<file path="config.mk">
export PLATFORM = ihp-sg13g2
export DESIGN_NAME = pipeline_ctrl
export DESIGN_NICKNAME = d
export VERILOG_FILES = /design/src/rtl/pipe_ctrl_pkg.sv /design/src/rtl/sat_counter16.sv /design/src/rtl/pipeline_ctrl.sv
export SDC_FILE = /design/constraint.sdc
export NUM_CORES = 1
export LEC_CHECK = 0
export BUFFER_PORTS_ARGS = -buffer_cell sg13g2_buf_2
export CAP_MARGIN = 20
export CORE_MARGIN = 20
export CORE_UTILIZATION = 45
export DETAILED_ROUTE_END_ITERATION = 8
export GPL_ROUTABILITY_DRIVEN = 0
export PLACE_DENSITY = 0.7
export SLEW_MARGIN = 20
export SYNTH_ARGS = -nofsm -noshare
export SYNTH_HDL_FRONTEND = slang
export SYNTH_SLANG_ARGS = --single-unit
</file>
<file path="constraint.sdc">
create_clock -name clock -period 2 [get_ports clock]
set_clock_uncertainty 0.05 [all_clocks]
set_input_delay 0.2 -clock clock [delete_from_list [all_inputs] [get_ports clock]]
set_output_delay 0.2 -clock clock [all_outputs]
set_load 0.005 [all_outputs]
</file>
<file path="src/rtl/pipe_ctrl_pkg.sv">
// Shared definitions for the pipeline hazard/stall controller.
package pipe_ctrl_pkg;

    typedef enum logic [1:0] {
        RUN      = 2'b00,
        MEM_WAIT = 2'b01,
        ERROR    = 2'b10
    } state_e;

    localparam int MEM_TIMEOUT_DEF = 16;
    localparam int CNT_W           = 16;

endpackage

</file>
<file path="src/rtl/sat_counter16.sv">
// 16-bit up-counter that sticks at all-ones; synchronous active-low clear.
module sat_counter16
    import pipe_ctrl_pkg::*;
(
    input  logic             clock,
    input  logic             reset,
    input  logic             inc,
    output logic [CNT_W-1:0] count
);

    logic [CNT_W-1:0] count_q;
    logic [CNT_W-1:0] count_d;

    always_comb begin
        count_d = count_q;
        if (inc && (count_q != {CNT_W{1'b1}})) begin
            count_d = count_q + CNT_W'(1);
        end
    end

    always_ff @(posedge clock) begin
        if (!reset) begin
            count_q <= '0;
        end else begin
            count_q <= count_d;
        end
    end

    assign count = count_q;

endmodule

</file>
<file path="src/rtl/pipeline_ctrl.sv">
// Five-stage pipeline control: memory stall, taken-branch flush, load-use interlock, stall timeout.
module pipeline_ctrl
    import pipe_ctrl_pkg::*;
#(
    parameter int MEM_TIMEOUT = MEM_TIMEOUT_DEF
) (
    input  logic             clock,
    input  logic             reset,
    input  logic [4:0]       id_rs,
    input  logic [4:0]       id_rt,
    input  logic             id_uses_rs,
    input  logic             id_uses_rt,
    input  logic [4:0]       exe_num_write,
    input  logic             exe_reg_write,
    input  logic             exe_mem_read,
    input  logic             branch_taken_exe,
    input  logic             mem_req,
    input  logic             mem_ready,
    output logic             pc_en,
    output logic             if_id_en,
    output logic             id_exe_en,
    output logic             exe_mem_en,
    output logic             mem_wb_en,
    output logic             if_id_flush,
    output logic             id_exe_flush,
    output logic             mem_wb_bubble,
    output logic             mem_timeout,
    output logic [CNT_W-1:0] stall_cycles,
    output logic [CNT_W-1:0] flush_count
);

    // Wait counter widens only when the timeout no longer fits in five bits.
    localparam int WAIT_W = (MEM_TIMEOUT > 32) ? 8 : 5;

    state_e              state_q, state_d;
    logic [WAIT_W-1:0]   wait_cnt_q, wait_cnt_d;
    logic                mem_stall;
    logic                load_use;
    logic                flush_evt;
    logic                stall_inc;

    assign mem_stall = mem_req & ~mem_ready;
    assign load_use  = exe_mem_read & exe_reg_write & (exe_num_write != 5'd0) &
                       ((id_uses_rs & (id_rs == exe_num_write)) |
                        (id_uses_rt & (id_rt == exe_num_write)));

    always_comb begin
        pc_en         = 1'b0;
        if_id_en      = 1'b0;
        id_exe_en     = 1'b0;
        exe_mem_en    = 1'b0;
        mem_wb_en     = 1'b0;
        if_id_flush   = 1'b0;
        id_exe_flush  = 1'b0;
        mem_wb_bubble = 1'b0;
        mem_timeout   = 1'b0;
        flush_evt     = 1'b0;
        state_d       = state_q;
        wait_cnt_d    = wait_cnt_q;

        if (reset) begin
            case (state_q)
                ERROR: begin
                    mem_timeout = 1'b1;
                end
                default: begin
                    if (mem_stall) begin
                        // Freeze everything upstream of MEM; WB receives bubbles.
                        mem_wb_en     = 1'b1;
                        mem_wb_bubble = 1'b1;
                        if (state_q == RUN) begin
                            state_d    = MEM_WAIT;
                            wait_cnt_d = WAIT_W'(1);
                        end else if (wait_cnt_q == WAIT_W'(MEM_TIMEOUT - 1)) begin
                            state_d = ERROR;
                        end else begin
                            wait_cnt_d = wait_cnt_q + WAIT_W'(1);
                        end
                    end else begin
                        state_d    = RUN;
                        wait_cnt_d = '0;
                        pc_en      = 1'b1;
                        if_id_en   = 1'b1;
                        id_exe_en  = 1'b1;
                        exe_mem_en = 1'b1;
                        mem_wb_en  = 1'b1;
                        if (branch_taken_exe) begin
                            if_id_flush  = 1'b1;
                            id_exe_flush = 1'b1;
                            flush_evt    = 1'b1;
                        end else if (load_use) begin
                            pc_en        = 1'b0;
                            if_id_en     = 1'b0;
                            id_exe_flush = 1'b1;
                        end
                    end
                end
            endcase
        end
    end

    always_ff @(posedge clock) begin
        if (!reset) begin
            state_q    <= RUN;
            wait_cnt_q <= '0;
        end else begin
            state_q    <= state_d;
            wait_cnt_q <= wait_cnt_d;
        end
    end

    assign stall_inc = reset & (state_q != ERROR) & ~pc_en;

    sat_counter16 u_stall_cnt (
        .clock (clock),
        .reset (reset),
        .inc   (stall_inc),
        .count (stall_cycles)
    );

    sat_counter16 u_flush_cnt (
        .clock (clock),
        .reset (reset),
        .inc   (flush_evt),
        .count (flush_count)
    );

endmodule

</file>
Word level (Yosys, flattened, before mapping)
Cells that the tools add are included.
{"block": "classes", "addsub": 3, "eq_ne": 9, "muxes": 30, "n_bitwise": 12, "n_reduce_logical": 6}
{"op": "adder 16 x 1 -> 16 bit (second input constant)", "n": 2}
{"op": "!= test 16 bit (second input constant)", "n": 2}
{"op": "two-way mux 1 bit", "n": 24}
{"op": "two-way mux 5 bit", "n": 3}
{"op": "== test 5 bit", "n": 2}
{"op": "AND 1 bit", "n": 8}
{"op": "two-way mux 2 bit", "n": 3}
{"op": "adder 5 x 1 -> 5 bit (second input constant)", "n": 1}
{"op": "== test 5 x 4 -> 1 bit (second input constant)", "n": 1}
{"op": "nonzero test 5 bit", "n": 1}
{"op": "AND reduction 2 bit", "n": 2}
{"op": "!= test 3 x 1 -> 1 bit (second input constant)", "n": 1}
{"op": "!= test 3 bit (second input constant)", "n": 1}
{"op": "inverter 1 bit", "n": 3}
{"op": "== test 2 bit (second input constant)", "n": 1}
{"op": "logical AND 1 bit", "n": 2}
{"op": "zero test 2 bit", "n": 1}
{"op": "!= test 2 bit (second input constant)", "n": 1}
{"op": "bitwise OR 1 bit", "n": 1}
{"block": "totals", "ff_bits": 39, "in_bits": 24, "output_inout_bits": 41, "elab_cells": 64}

Longest topological paths before layout
Gate-level depths: netlist of the first run.
{"block": "logic_depth", "depth_word": 12, "ltp_mapped": 10, "depth_no_buf": 8}

Hierarchy
Synthesis of the first run repeated with hierarchy kept, for this count alone.
{"block": "unflattened", "cells_unflattened": 255, "hier_area_um2": 4029.7}
{"mod": "sat_counter16", "n_inst": 2, "cells_per_inst": 91, "area_each_um2": 1506.0, "seq_area_each_um2": 783.8}
{"mod": "pipeline_ctrl", "n_inst": 1, "cells_per_inst": 73, "area_each_um2": 1017.8, "seq_area_each_um2": 342.9}

Worst setup path after synthesis of the first run
No wires, ideal clock.
{"block": "synth_path", "path_kind": "input -> register", "from": "in exe_num_write[1]", "to": "reg u_stall_cnt.count_q[5], in the netlist u_stall_cnt.count[5]", "setup_ns": 0.118, "arrival_ns": 1.132, "t_required_ns": 1.832, "setup_slack_ns": 0.701, "stages": 7, "path_cell_list": "xor2_1 nor4_2 a22oi_1 o21ai_1 buf_4 nand4_1 mux2_1"}
{"block": "synth_via", "elab_chain_cells": 12}
{"item": "start, declared", "line_no": "pipeline_ctrl.sv:13", "text": "input logic [4:0] exe_num_write,"}
{"item": "== test 5 bit (on tied branches)", "line_no": "pipeline_ctrl.sv:44, pipeline_ctrl.sv:45"}
{"item": "AND 1 bit (on tied branches)", "line_no": "pipeline_ctrl.sv:44, pipeline_ctrl.sv:45"}
{"item": "bitwise OR 1 bit", "line_no": "pipeline_ctrl.sv:44", "text": "((id_uses_rs & (id_rs == exe_num_write)) |"}
{"item": "AND 1 bit *", "line_no": "pipeline_ctrl.sv:43", "text": "assign load_use = exe_mem_read & exe_reg_write & (exe_num_write != 5'd0) &"}
{"item": "two-way mux 1 bit *", "line_no": "pipeline_ctrl.sv:91", "text": "end else if (load_use) begin"}
{"item": "two-way mux 1 bit *", "line_no": "pipeline_ctrl.sv:87", "text": "if (branch_taken_exe) begin"}
{"item": "two-way mux 1 bit *", "line_no": "pipeline_ctrl.sv:67", "text": "if (mem_stall) begin"}
{"item": "two-way mux 1 bit *", "line_no": "pipeline_ctrl.sv:62", "text": "case (state_q)"}
{"item": "two-way mux 1 bit *", "line_no": "pipeline_ctrl.sv:61", "text": "if (reset) begin"}
{"item": "inverter 1 bit *", "line_no": "pipeline_ctrl.sv:112", "text": "assign stall_inc = reset & (state_q != ERROR) & ~pc_en;"}
{"item": "AND 1 bit *", "line_no": "pipeline_ctrl.sv:112"}
{"item": "logical AND 1 bit *", "line_no": "sat_counter16.sv:16", "text": "if (inc && (count_q != {CNT_W{1'b1}})) begin"}
{"item": "end signal, assigned", "line_no": "sat_counter16.sv:25", "text": "count_q <= count_d;"}
{"item": "end, declared", "line_no": "sat_counter16.sv:11", "text": "logic [CNT_W-1:0] count_q;"}
Mark *: on every way between the ends. The rest lies on a longest branch, timed or not.
A chain may end at the register's enable or synchronous reset.

Final worst setup path of the first run
{"block": "layout_path", "from": "reg u_stall_cnt.count_q[0], in the netlist u_stall_cnt.count[0]", "to": "reg u_stall_cnt.count_q[10], in the netlist u_stall_cnt.count[10]"}
{"block": "layout_via", "elab_chain_cells": 2}
{"item": "parallel branches: the longest is 2 deep, another holds adder 16 x 1 -> 16 bit"}
Several ways; the timed one is not identified.

==> metrics.txt, run 1 <==
# TYPE chip_impl_metric gauge
chip_impl_metric{name="cts.repair_timing.setup_buffer_count",unit=""} 0
chip_impl_metric{name="tapCellCount",unit=""} 0
chip_impl_metric{name="num-nets-final",unit=""} 395
chip_impl_metric{name="synth_xor_xnor_area_share",unit=""} 0.05712
chip_impl_metric{name="timing.critical_path.required",unit="ns"} 2.06
chip_impl_metric{name="timing.final.hold_violations",unit=""} 0
chip_impl_info{name="critPathKind",value="reg -> reg"} 1
chip_impl_metric{name="fillCellCount",unit=""} 484
chip_impl_metric{name="postSynthRegisterBits",unit=""} 39
chip_impl_metric{name="synth_seq_area_share",unit=""} 0.4699
chip_impl_info{name="path_delay_family",value="simple AND/OR/NAND/NOR gates"} 1
chip_impl_info{name="final_common_cell",value="buf_2"} 1
chip_impl_metric{name="io_pins",unit=""} 65
chip_impl_metric{name="first_pass_iters",unit=""} 4
chip_impl_info{name="synth.largest_area_cell",value="dfrbpq_1"} 1
chip_impl_metric{name="worst_hold_slack",unit="ns"} 0.1661
chip_impl_metric{name="worstPathArrival",unit="ns"} 1.67
chip_impl_metric{name="maxCapViolations",unit=""} 0
chip_impl_metric{name="ctsLongestPathBuffers",unit=""} 2
chip_impl_info{name="synth_comb_area_leader",value="simple AND/OR/NAND/NOR gates"} 1
chip_impl_metric{name="initial_utilization",unit=""} 0.4740
chip_impl_metric{name="ys_types",unit=""} 33
chip_impl_metric{name="n_antenna_cell",unit=""} 0
chip_impl_metric{name="synthesis.yosys.warnings",unit=""} 1
chip_impl_metric{name="finalCritPeriodShare",unit=""} 0.8052
chip_impl_info{name="rsz0062_at_grt",value="no"} 1
chip_impl_metric{name="gr-total-overflow",unit=""} 0
chip_impl_metric{name="die-height",unit="microns"} 135.1
chip_impl_metric{name="simple_gate_portion_of_the_synthesized_area",unit=""} 0.2851
chip_impl_metric{name="iteration_0_drc_markers",unit=""} 80
chip_impl_metric{name="power_per_cell_area",unit="nW/um^2"} 295.1
chip_impl_metric{name="via_per_inst",unit=""} 5.389
chip_impl_metric{name="worstMarginPinSlew",unit="ns"} 0.4612
chip_impl_metric{name="cts_buffers",unit=""} 9
chip_impl_metric{name="maxSlewViolCount",unit=""} 0
chip_impl_info{name="synthFlopType",value="dfrbpq_1"} 1
chip_impl_metric{name="dp_hpwl",unit="mm"} 6.273
chip_impl_metric{name="pins_over_their_fanout_limit",unit=""} 0
chip_impl_metric{name="syn_inst",unit=""} 257
chip_impl_metric{name="synth.avg_cell_area",unit="sq um"} 15.82
chip_impl_info{name="path_category_of_the_worst_min_delay_check",value="in -> reg"} 1
chip_impl_info{name="cpMaxStageDelayCell",value="o21ai_1"} 1
chip_impl_info{name="status",value="finished, final reports clean"} 1
chip_impl_metric{name="slowest_delay",unit="ns"} 0.40
chip_impl_metric{name="remaining_drc_errors",unit=""} 0
chip_impl_metric{name="relative_slew_margins",unit=""} 0.8161
chip_impl_metric{name="postRouteAntennaNets",unit=""} 0
chip_impl_metric{name="ctsHtreeMaxLevel",unit=""} 3
chip_impl_metric{name="postCtsHoldBufs",unit=""} 0
chip_impl_info{name="layout_common_cells",value="64 x buf_2, 39 x dfrbpq_1, 39 x tiehi"} 1
chip_impl_metric{name="finish.utilization",unit=""} 0.5876
chip_impl_metric{name="critical_path_peak_fanout",unit=""} 8
chip_impl_metric{name="layout_cell_share_with_drive_strength_beyond_1",unit=""} 0.2189
chip_impl_metric{name="post_synth_instance_area",unit="sq um"} 4066
chip_impl_metric{name="core",unit="sq um"} 8578
chip_impl_metric{name="cts_resized",unit=""} 0
chip_impl_metric{name="clock.fmax",unit="MHz"} 620.9
chip_impl_metric{name="wire_length_of_the_first_global_routing_pass",unit="mm"} 12.15
chip_impl_metric{name="finalWorstPathRequiredPeriod",unit="ns"} 1.610
chip_impl_metric{name="post_synth_mux_area_share",unit=""} 0.03570
chip_impl_info{name="critical_path_endpoint_category",value="flop"} 1
chip_impl_info{name="timing.critical_path.cells",value="and4_2 > and3_1 > nand4_1 > o21ai_1 > nand2_2 > mux2_1"} 1
chip_impl_metric{name="numPortBuffers",unit=""} 64
chip_impl_info{name="clockRootBuffer",value="buf_4"} 1
chip_impl_metric{name="row_count",unit=""} 24
chip_impl_metric{name="ir_drop",unit="V"} 0.003722
chip_impl_metric{name="grt_start_max_net_pins",unit=""} 9
chip_impl_metric{name="wire_per_inst",unit="microns"} 21.04
chip_impl_metric{name="syn_to_final_growth",unit="%"} 23.96
chip_impl_metric{name="grt_util_all_layers",unit=""} 0.05973
chip_impl_metric{name="clock_sink_count",unit=""} 39
chip_impl_metric{name="setup_viol_count_final",unit=""} 0
chip_impl_metric{name="fin_tns_setup",unit="ns"} 0
chip_impl_metric{name="worst_setup_hold_path_clk_slew",unit="ns"} 0.04
chip_impl_metric{name="grt_pass1_vias",unit=""} 1983
chip_impl_metric{name="sequential_cell_area",unit="sq um"} 1911
chip_impl_info{name="tritoncts",value="done"} 1
chip_impl_metric{name="routed_wirelength",unit="mm"} 7.784
chip_impl_metric{name="overall_via_count_from_detail_route",unit=""} 1994
chip_impl_metric{name="grt_antenna_before_repair",unit=""} 0
chip_impl_info{name="synth.top_cells.by_area",value="dfrbpq_1 47%, nor2_1 5.4%, nand3_1 5.1%"} 1
chip_impl_metric{name="die_width",unit="microns"} 135.1
chip_impl_metric{name="die_area",unit="sq um"} 18240
chip_impl_metric{name="crit_buf_inv",unit=""} 0
chip_impl_metric{name="fraction_of_post_synthesis_cell_area_in_the_top_cell_type_by_area",unit=""} 0.4699
chip_impl_metric{name="multi_input_area",unit="sq um"} 1950
chip_impl_info{name="worst_setup_path_start_kind",value="flop"} 1
chip_impl_metric{name="worst_skew_late_latency",unit="ns"} 0.22
chip_impl_metric{name="p_leak",unit="nW"} 240.2
chip_impl_metric{name="area_fraction_in_compound_gates_after_synthesis",unit=""} 0.1017
==> where the power goes <==
part           switching [mW]  internal [mW]  total (mW)
combinational          0.0491         0.0365      0.0856
clock                   0.171          0.166       0.337
sequential            0.00482           1.06        1.06
==> synthesized netlist by cell type, types with 2 or more instances <==
master    instances
a221oi_1          3
buf_1             5
nor4_2            2
nor3_1            6
xor2_1           13
inv_1            19
nand2b_2          2
o21ai_1          15
mux2_1            8
or2_1             3
and4_1            5
nand2_1          15
nor2b_1           3
and2_1           15
and3_1            7
a21oi_1          16
nand4_1           8
xnor2_1           3
nor4_1            2
nand3_1          23
dfrbpq_1         39
a21o_1            5
nor2_1           30
==> registers in the layout, summed over array words and instances (netlist names) <==
| name | cells |
|---|---|
| u_flush_cnt.count | 16 |
| wait_cnt_q | 5 |
| state_q | 2 |
| u_stall_cnt.count | 16 |
==> kinds of logic (layout without fill, tap and decap cells) <==
kind of cell              after synthesis  count (layout)
muxes                                   8               8
DFF                                    39              39
buffers and inverters                  28             103
AOI/OAI and AO/OA                      41              41
other                                   1              39
and+or+nand+nor                       124             124
xor gates and xnor gates               16              16
==> per-layer routing <==
layer   wire length (microns)  global-route usage  vias up
Metal1                      -                   -     1103
Metal2                   4466              0.1592      878
Metal3                   3276             0.08857       13
Metal4                     41                   0        0
Metal5                      0                   0        -
==> metrics by stage <==
stage / setup slack (ns) / power, mW / area (sq um) / instances
after global routing: 0.2572 / 1.534 / 5040 / 370
after floorplan: 0.7005 / 1.125 / 4342 / 295
after CTS: 0.3730 / 1.501 / 5040 / 370
after global placement: 0.4335 / 1.161 / 4904 / 360
after detailed placement: 0.3922 / 1.162 / 4904 / 360
final: 0.3895 / 1.487 / 5040 / 370
==> worst register-to-register path, stage by stage (launching register included) <==
cell and delay (ns):
dfrbpq_1 0.22, and4_2 0.21, and3_1 0.19, nand4_1 0.13, o21ai_1 0.40, nand2_2 0.13
mux2_1 0.15
==> path summary, 6_finish.rpt <==
kind                              from  cells after the start  slack (ns)                    end
setup reg to reg  u_stall_cnt.count[0]                      6        0.39  u_stall_cnt.count[10]
hold / removal                   reset                      3        0.17          wait_cnt_q[1]
setup / recovery  u_stall_cnt.count[0]                      6        0.39  u_stall_cnt.count[10]
hold reg to reg          wait_cnt_q[1]                      2        0.26          wait_cnt_q[1]
==> layout make-up <==
type,count,share of cell area
inverters,20,0.02268
tie cells,39,0.05616
clock inverters,1,0.001080
multi-input cells,189,0.3870
flip-flops and latches,39,0.3790
repair buffers,73,0.1281
clock buffers,9,0.02592
No activity file was read; power rests on OpenSTA's default activity.
==> run 2, diff against run 1 <==
- clock period: 2 -> 1.63 ns (I/O delays scaled with it)
==> run 2 against run 1 <==
Compared with the run above: via count decreased by 1.7%; first-iteration DRC count increased by 6.3%; final area increased by 0.76%; sequential cell count unchanged; maximum frequency increased by 9.4%; register-to-register slack got worse by 0.23 ns; non-clock buffer count increased by 5; hold slack got worse by 0.017 ns; die area unchanged; sequential power increased by 24%; utilization increased by 0.44 points; critical endpoint is now u_flush_cnt.count[3]; largest power group unchanged.
==> metrics.txt, run 2 (same netlist as run 1, synthesis figures left out) <==
# TYPE chip_impl_metric gauge
chip_impl_metric{name="sequential_cell_area",unit="sq um"} 1911
chip_impl_info{name="layout_common_cells",value="65 x buf_2, 39 x dfrbpq_1, 39 x tiehi"} 1
chip_impl_info{name="critical_path_endpoint_category",value="flop"} 1
chip_impl_metric{name="placement.cell_area",unit="sq um"} 4942
chip_impl_metric{name="critical_path_peak_fanout",unit=""} 8
chip_impl_metric{name="metal3_wirelength",unit="mm"} 3.251
chip_impl_metric{name="die_width",unit="microns"} 135.1
chip_impl_metric{name="core",unit="sq um"} 8578
chip_impl_metric{name="postCtsHoldBufs",unit=""} 0
chip_impl_metric{name="grt_start_max_net_pins",unit=""} 9
chip_impl_metric{name="multi_input_area",unit="sq um"} 1950
chip_impl_metric{name="cts.repair_timing.setup_buffer_count",unit=""} 0
chip_impl_info{name="path_category_of_the_worst_min_delay_check",value="in -> reg"} 1
chip_impl_metric{name="p_leak",unit="nW"} 235.3
chip_impl_metric{name="remaining_drc_errors",unit=""} 0
chip_impl_metric{name="finalCritPeriodShare",unit=""} 0.9031
chip_impl_metric{name="cts_buffers",unit=""} 9
chip_impl_metric{name="tapCellCount",unit=""} 0
chip_impl_metric{name="syn_to_final_growth",unit="%"} 24.90
chip_impl_info{name="hp-start",value="reset"} 1
chip_impl_metric{name="n_antenna_cell",unit=""} 0
chip_impl_metric{name="fin_tns_setup",unit="ns"} 0
chip_impl_metric{name="ir_drop",unit="V"} 0.002590
chip_impl_metric{name="die_area",unit="sq um"} 18240
chip_impl_metric{name="via_per_inst",unit=""} 5.227
chip_impl_metric{name="grt_antenna_before_repair",unit=""} 0
chip_impl_metric{name="maxCapViolations",unit=""} 0
chip_impl_info{name="final_common_cell",value="buf_2"} 1
chip_impl_info{name="regToRegEndpoint",value="u_flush_cnt.count[3]"} 1
chip_impl_metric{name="numPortBuffers",unit=""} 64
chip_impl_metric{name="iteration_0_drc_markers",unit=""} 85
chip_impl_metric{name="ctsLongestPathBuffers",unit=""} 2
chip_impl_metric{name="gr-total-overflow",unit=""} 0
chip_impl_info{name="status",value="finished, final reports clean"} 1
chip_impl_metric{name="timing.final.hold_violations",unit=""} 0
chip_impl_metric{name="setup_viol_count_final",unit=""} 0
chip_impl_metric{name="wire_per_inst",unit="microns"} 20.79
chip_impl_metric{name="initial_utilization",unit=""} 0.4740
chip_impl_metric{name="grt_util_all_layers",unit=""} 0.06098
chip_impl_metric{name="worstMarginPinSlew",unit="ns"} 0.2806
chip_impl_metric{name="grt_pass1_vias",unit=""} 2064
chip_impl_metric{name="min_path_cells",unit=""} 3
chip_impl_metric{name="routed_wirelength",unit="mm"} 7.797
chip_impl_metric{name="wire_length_of_the_first_global_routing_pass",unit="mm"} 12.36
chip_impl_metric{name="postRouteAntennaNets",unit=""} 0
chip_impl_info{name="worst_setup_path_start_kind",value="flop"} 1
chip_impl_info{name="rsz0062_at_grt",value="no"} 1
chip_impl_metric{name="metal4WireLength",unit="microns"} 117
chip_impl_metric{name="maxSlewViolCount",unit=""} 0
chip_impl_metric{name="num-nets-final",unit=""} 400
chip_impl_metric{name="power_per_cell_area",unit="nW/um^2"} 358.7
chip_impl_metric{name="clock_sink_count",unit=""} 39
chip_impl_metric{name="worst_r2r_path_depth",unit=""} 7
chip_impl_metric{name="pins_over_their_fanout_limit",unit=""} 0
chip_impl_info{name="tritoncts",value="done"} 1
chip_impl_metric{name="fin_area",unit="sq um"} 5079
chip_impl_metric{name="fillCellCount",unit=""} 492
chip_impl_metric{name="die-height",unit="microns"} 135.1
chip_impl_metric{name="ctsHtreeMaxLevel",unit=""} 3
chip_impl_metric{name="timing.critical_path.required",unit="ns"} 1.68
chip_impl_metric{name="overall_via_count_from_detail_route",unit=""} 1960
chip_impl_metric{name="worst_skew_late_latency",unit="ns"} 0.22
chip_impl_metric{name="cts_resized",unit=""} 0
chip_impl_info{name="critPathKind",value="reg -> reg"} 1
chip_impl_info{name="crit-reg2reg-launch",value="state_q[0]"} 1
chip_impl_metric{name="clock.fmax",unit="MHz"} 679.3
chip_impl_metric{name="finalWorstPathRequiredPeriod",unit="ns"} 1.472
chip_impl_metric{name="dp_hpwl",unit="mm"} 6.355
chip_impl_metric{name="row_count",unit=""} 24
chip_impl_metric{name="first_pass_iters",unit=""} 4
chip_impl_metric{name="routedLengthmetal2",unit="mm"} 4.428
chip_impl_metric{name="worst_setup_hold_path_clk_slew",unit="ns"} 0.04
chip_impl_metric{name="io_pins",unit=""} 65
chip_impl_info{name="clockRootBuffer",value="buf_4"} 1
chip_impl_info{name="hold_end",value="wait_cnt_q[1]"} 1
chip_impl_metric{name="reg2reg_slack",unit="ns"} 0.16
chip_impl_metric{name="relative_slew_margins",unit=""} 0.8881
chip_impl_metric{name="layout_cell_share_with_drive_strength_beyond_1",unit=""} 0.2187
chip_impl_metric{name="worstPathArrival",unit="ns"} 1.53
==> run 2: metal layers <==
layer	GRT usage	vias to the layer above	share of wire
Metal5	0	-	0
Metal3	0.09154	20	0.42
Metal4	0	0	0.015
Metal1	-	1110	-
Metal2	0.1611	830	0.57
==> run 2: critical path: stages, from the launching register on <==
cell      delay, ns
dfrbpq_1       0.25
nand2b_2       0.16
nand4_1        0.25
a21oi_2        0.15
buf_1          0.18
nand4_1        0.18
nand3_1        0.08
o21ai_1        0.05
==> run 2: metrics by stage <==
step	power [mW]	cells	hold slack, ns	utilization	setup slack (ns)
2_1_floorplan	1.380	295	0.2287	-	0.3675
3_3_place_gp	1.427	365	0.2464	0.5761	0.1962
3_5_place_dp	1.429	365	0.2490	0.5761	0.1541
4_1_cts	1.839	375	0.1363	0.5920	0.1532
5_1_grt	1.881	375	0.1476	0.5920	0.01064
6_report	1.822	375	0.1487	0.5920	0.1579
==> run 2: power breakdown <==
part | internal, mW | switching (mW)
clock | 0.204 | 0.203
sequential | 1.30 | 0.00557
combinational | 0.0462 | 0.0623
total | 1.55 | 0.271
==> run 2: final cells by class <==
class / instances / share of cell area
Tie cell: 39 / 0.05573
Timing Repair Buffer: 78 / 0.1347
Multi-Input combinational cell: 189 / 0.3841
Inverter: 20 / 0.02251
Clock buffer: 9 / 0.02572
Sequential cell: 39 / 0.3762
Clock inverter: 1 / 0.001072
==> run 2: worst max-delay path by stage <==
stage	from	to	slack, ns
CTS	state_q[0]	u_flush_cnt.count[3]	0.15
floorplan	exe_num_write[1]	u_stall_cnt.count[5]	0.37
finish	state_q[0]	u_flush_cnt.count[3]	0.16
global route	state_q[0]	u_flush_cnt.count[3]	0.01
global placement	exe_num_write[4]	u_stall_cnt.count[10]	0.20
detailed placement	exe_num_write[4]	u_stall_cnt.count[10]	0.15
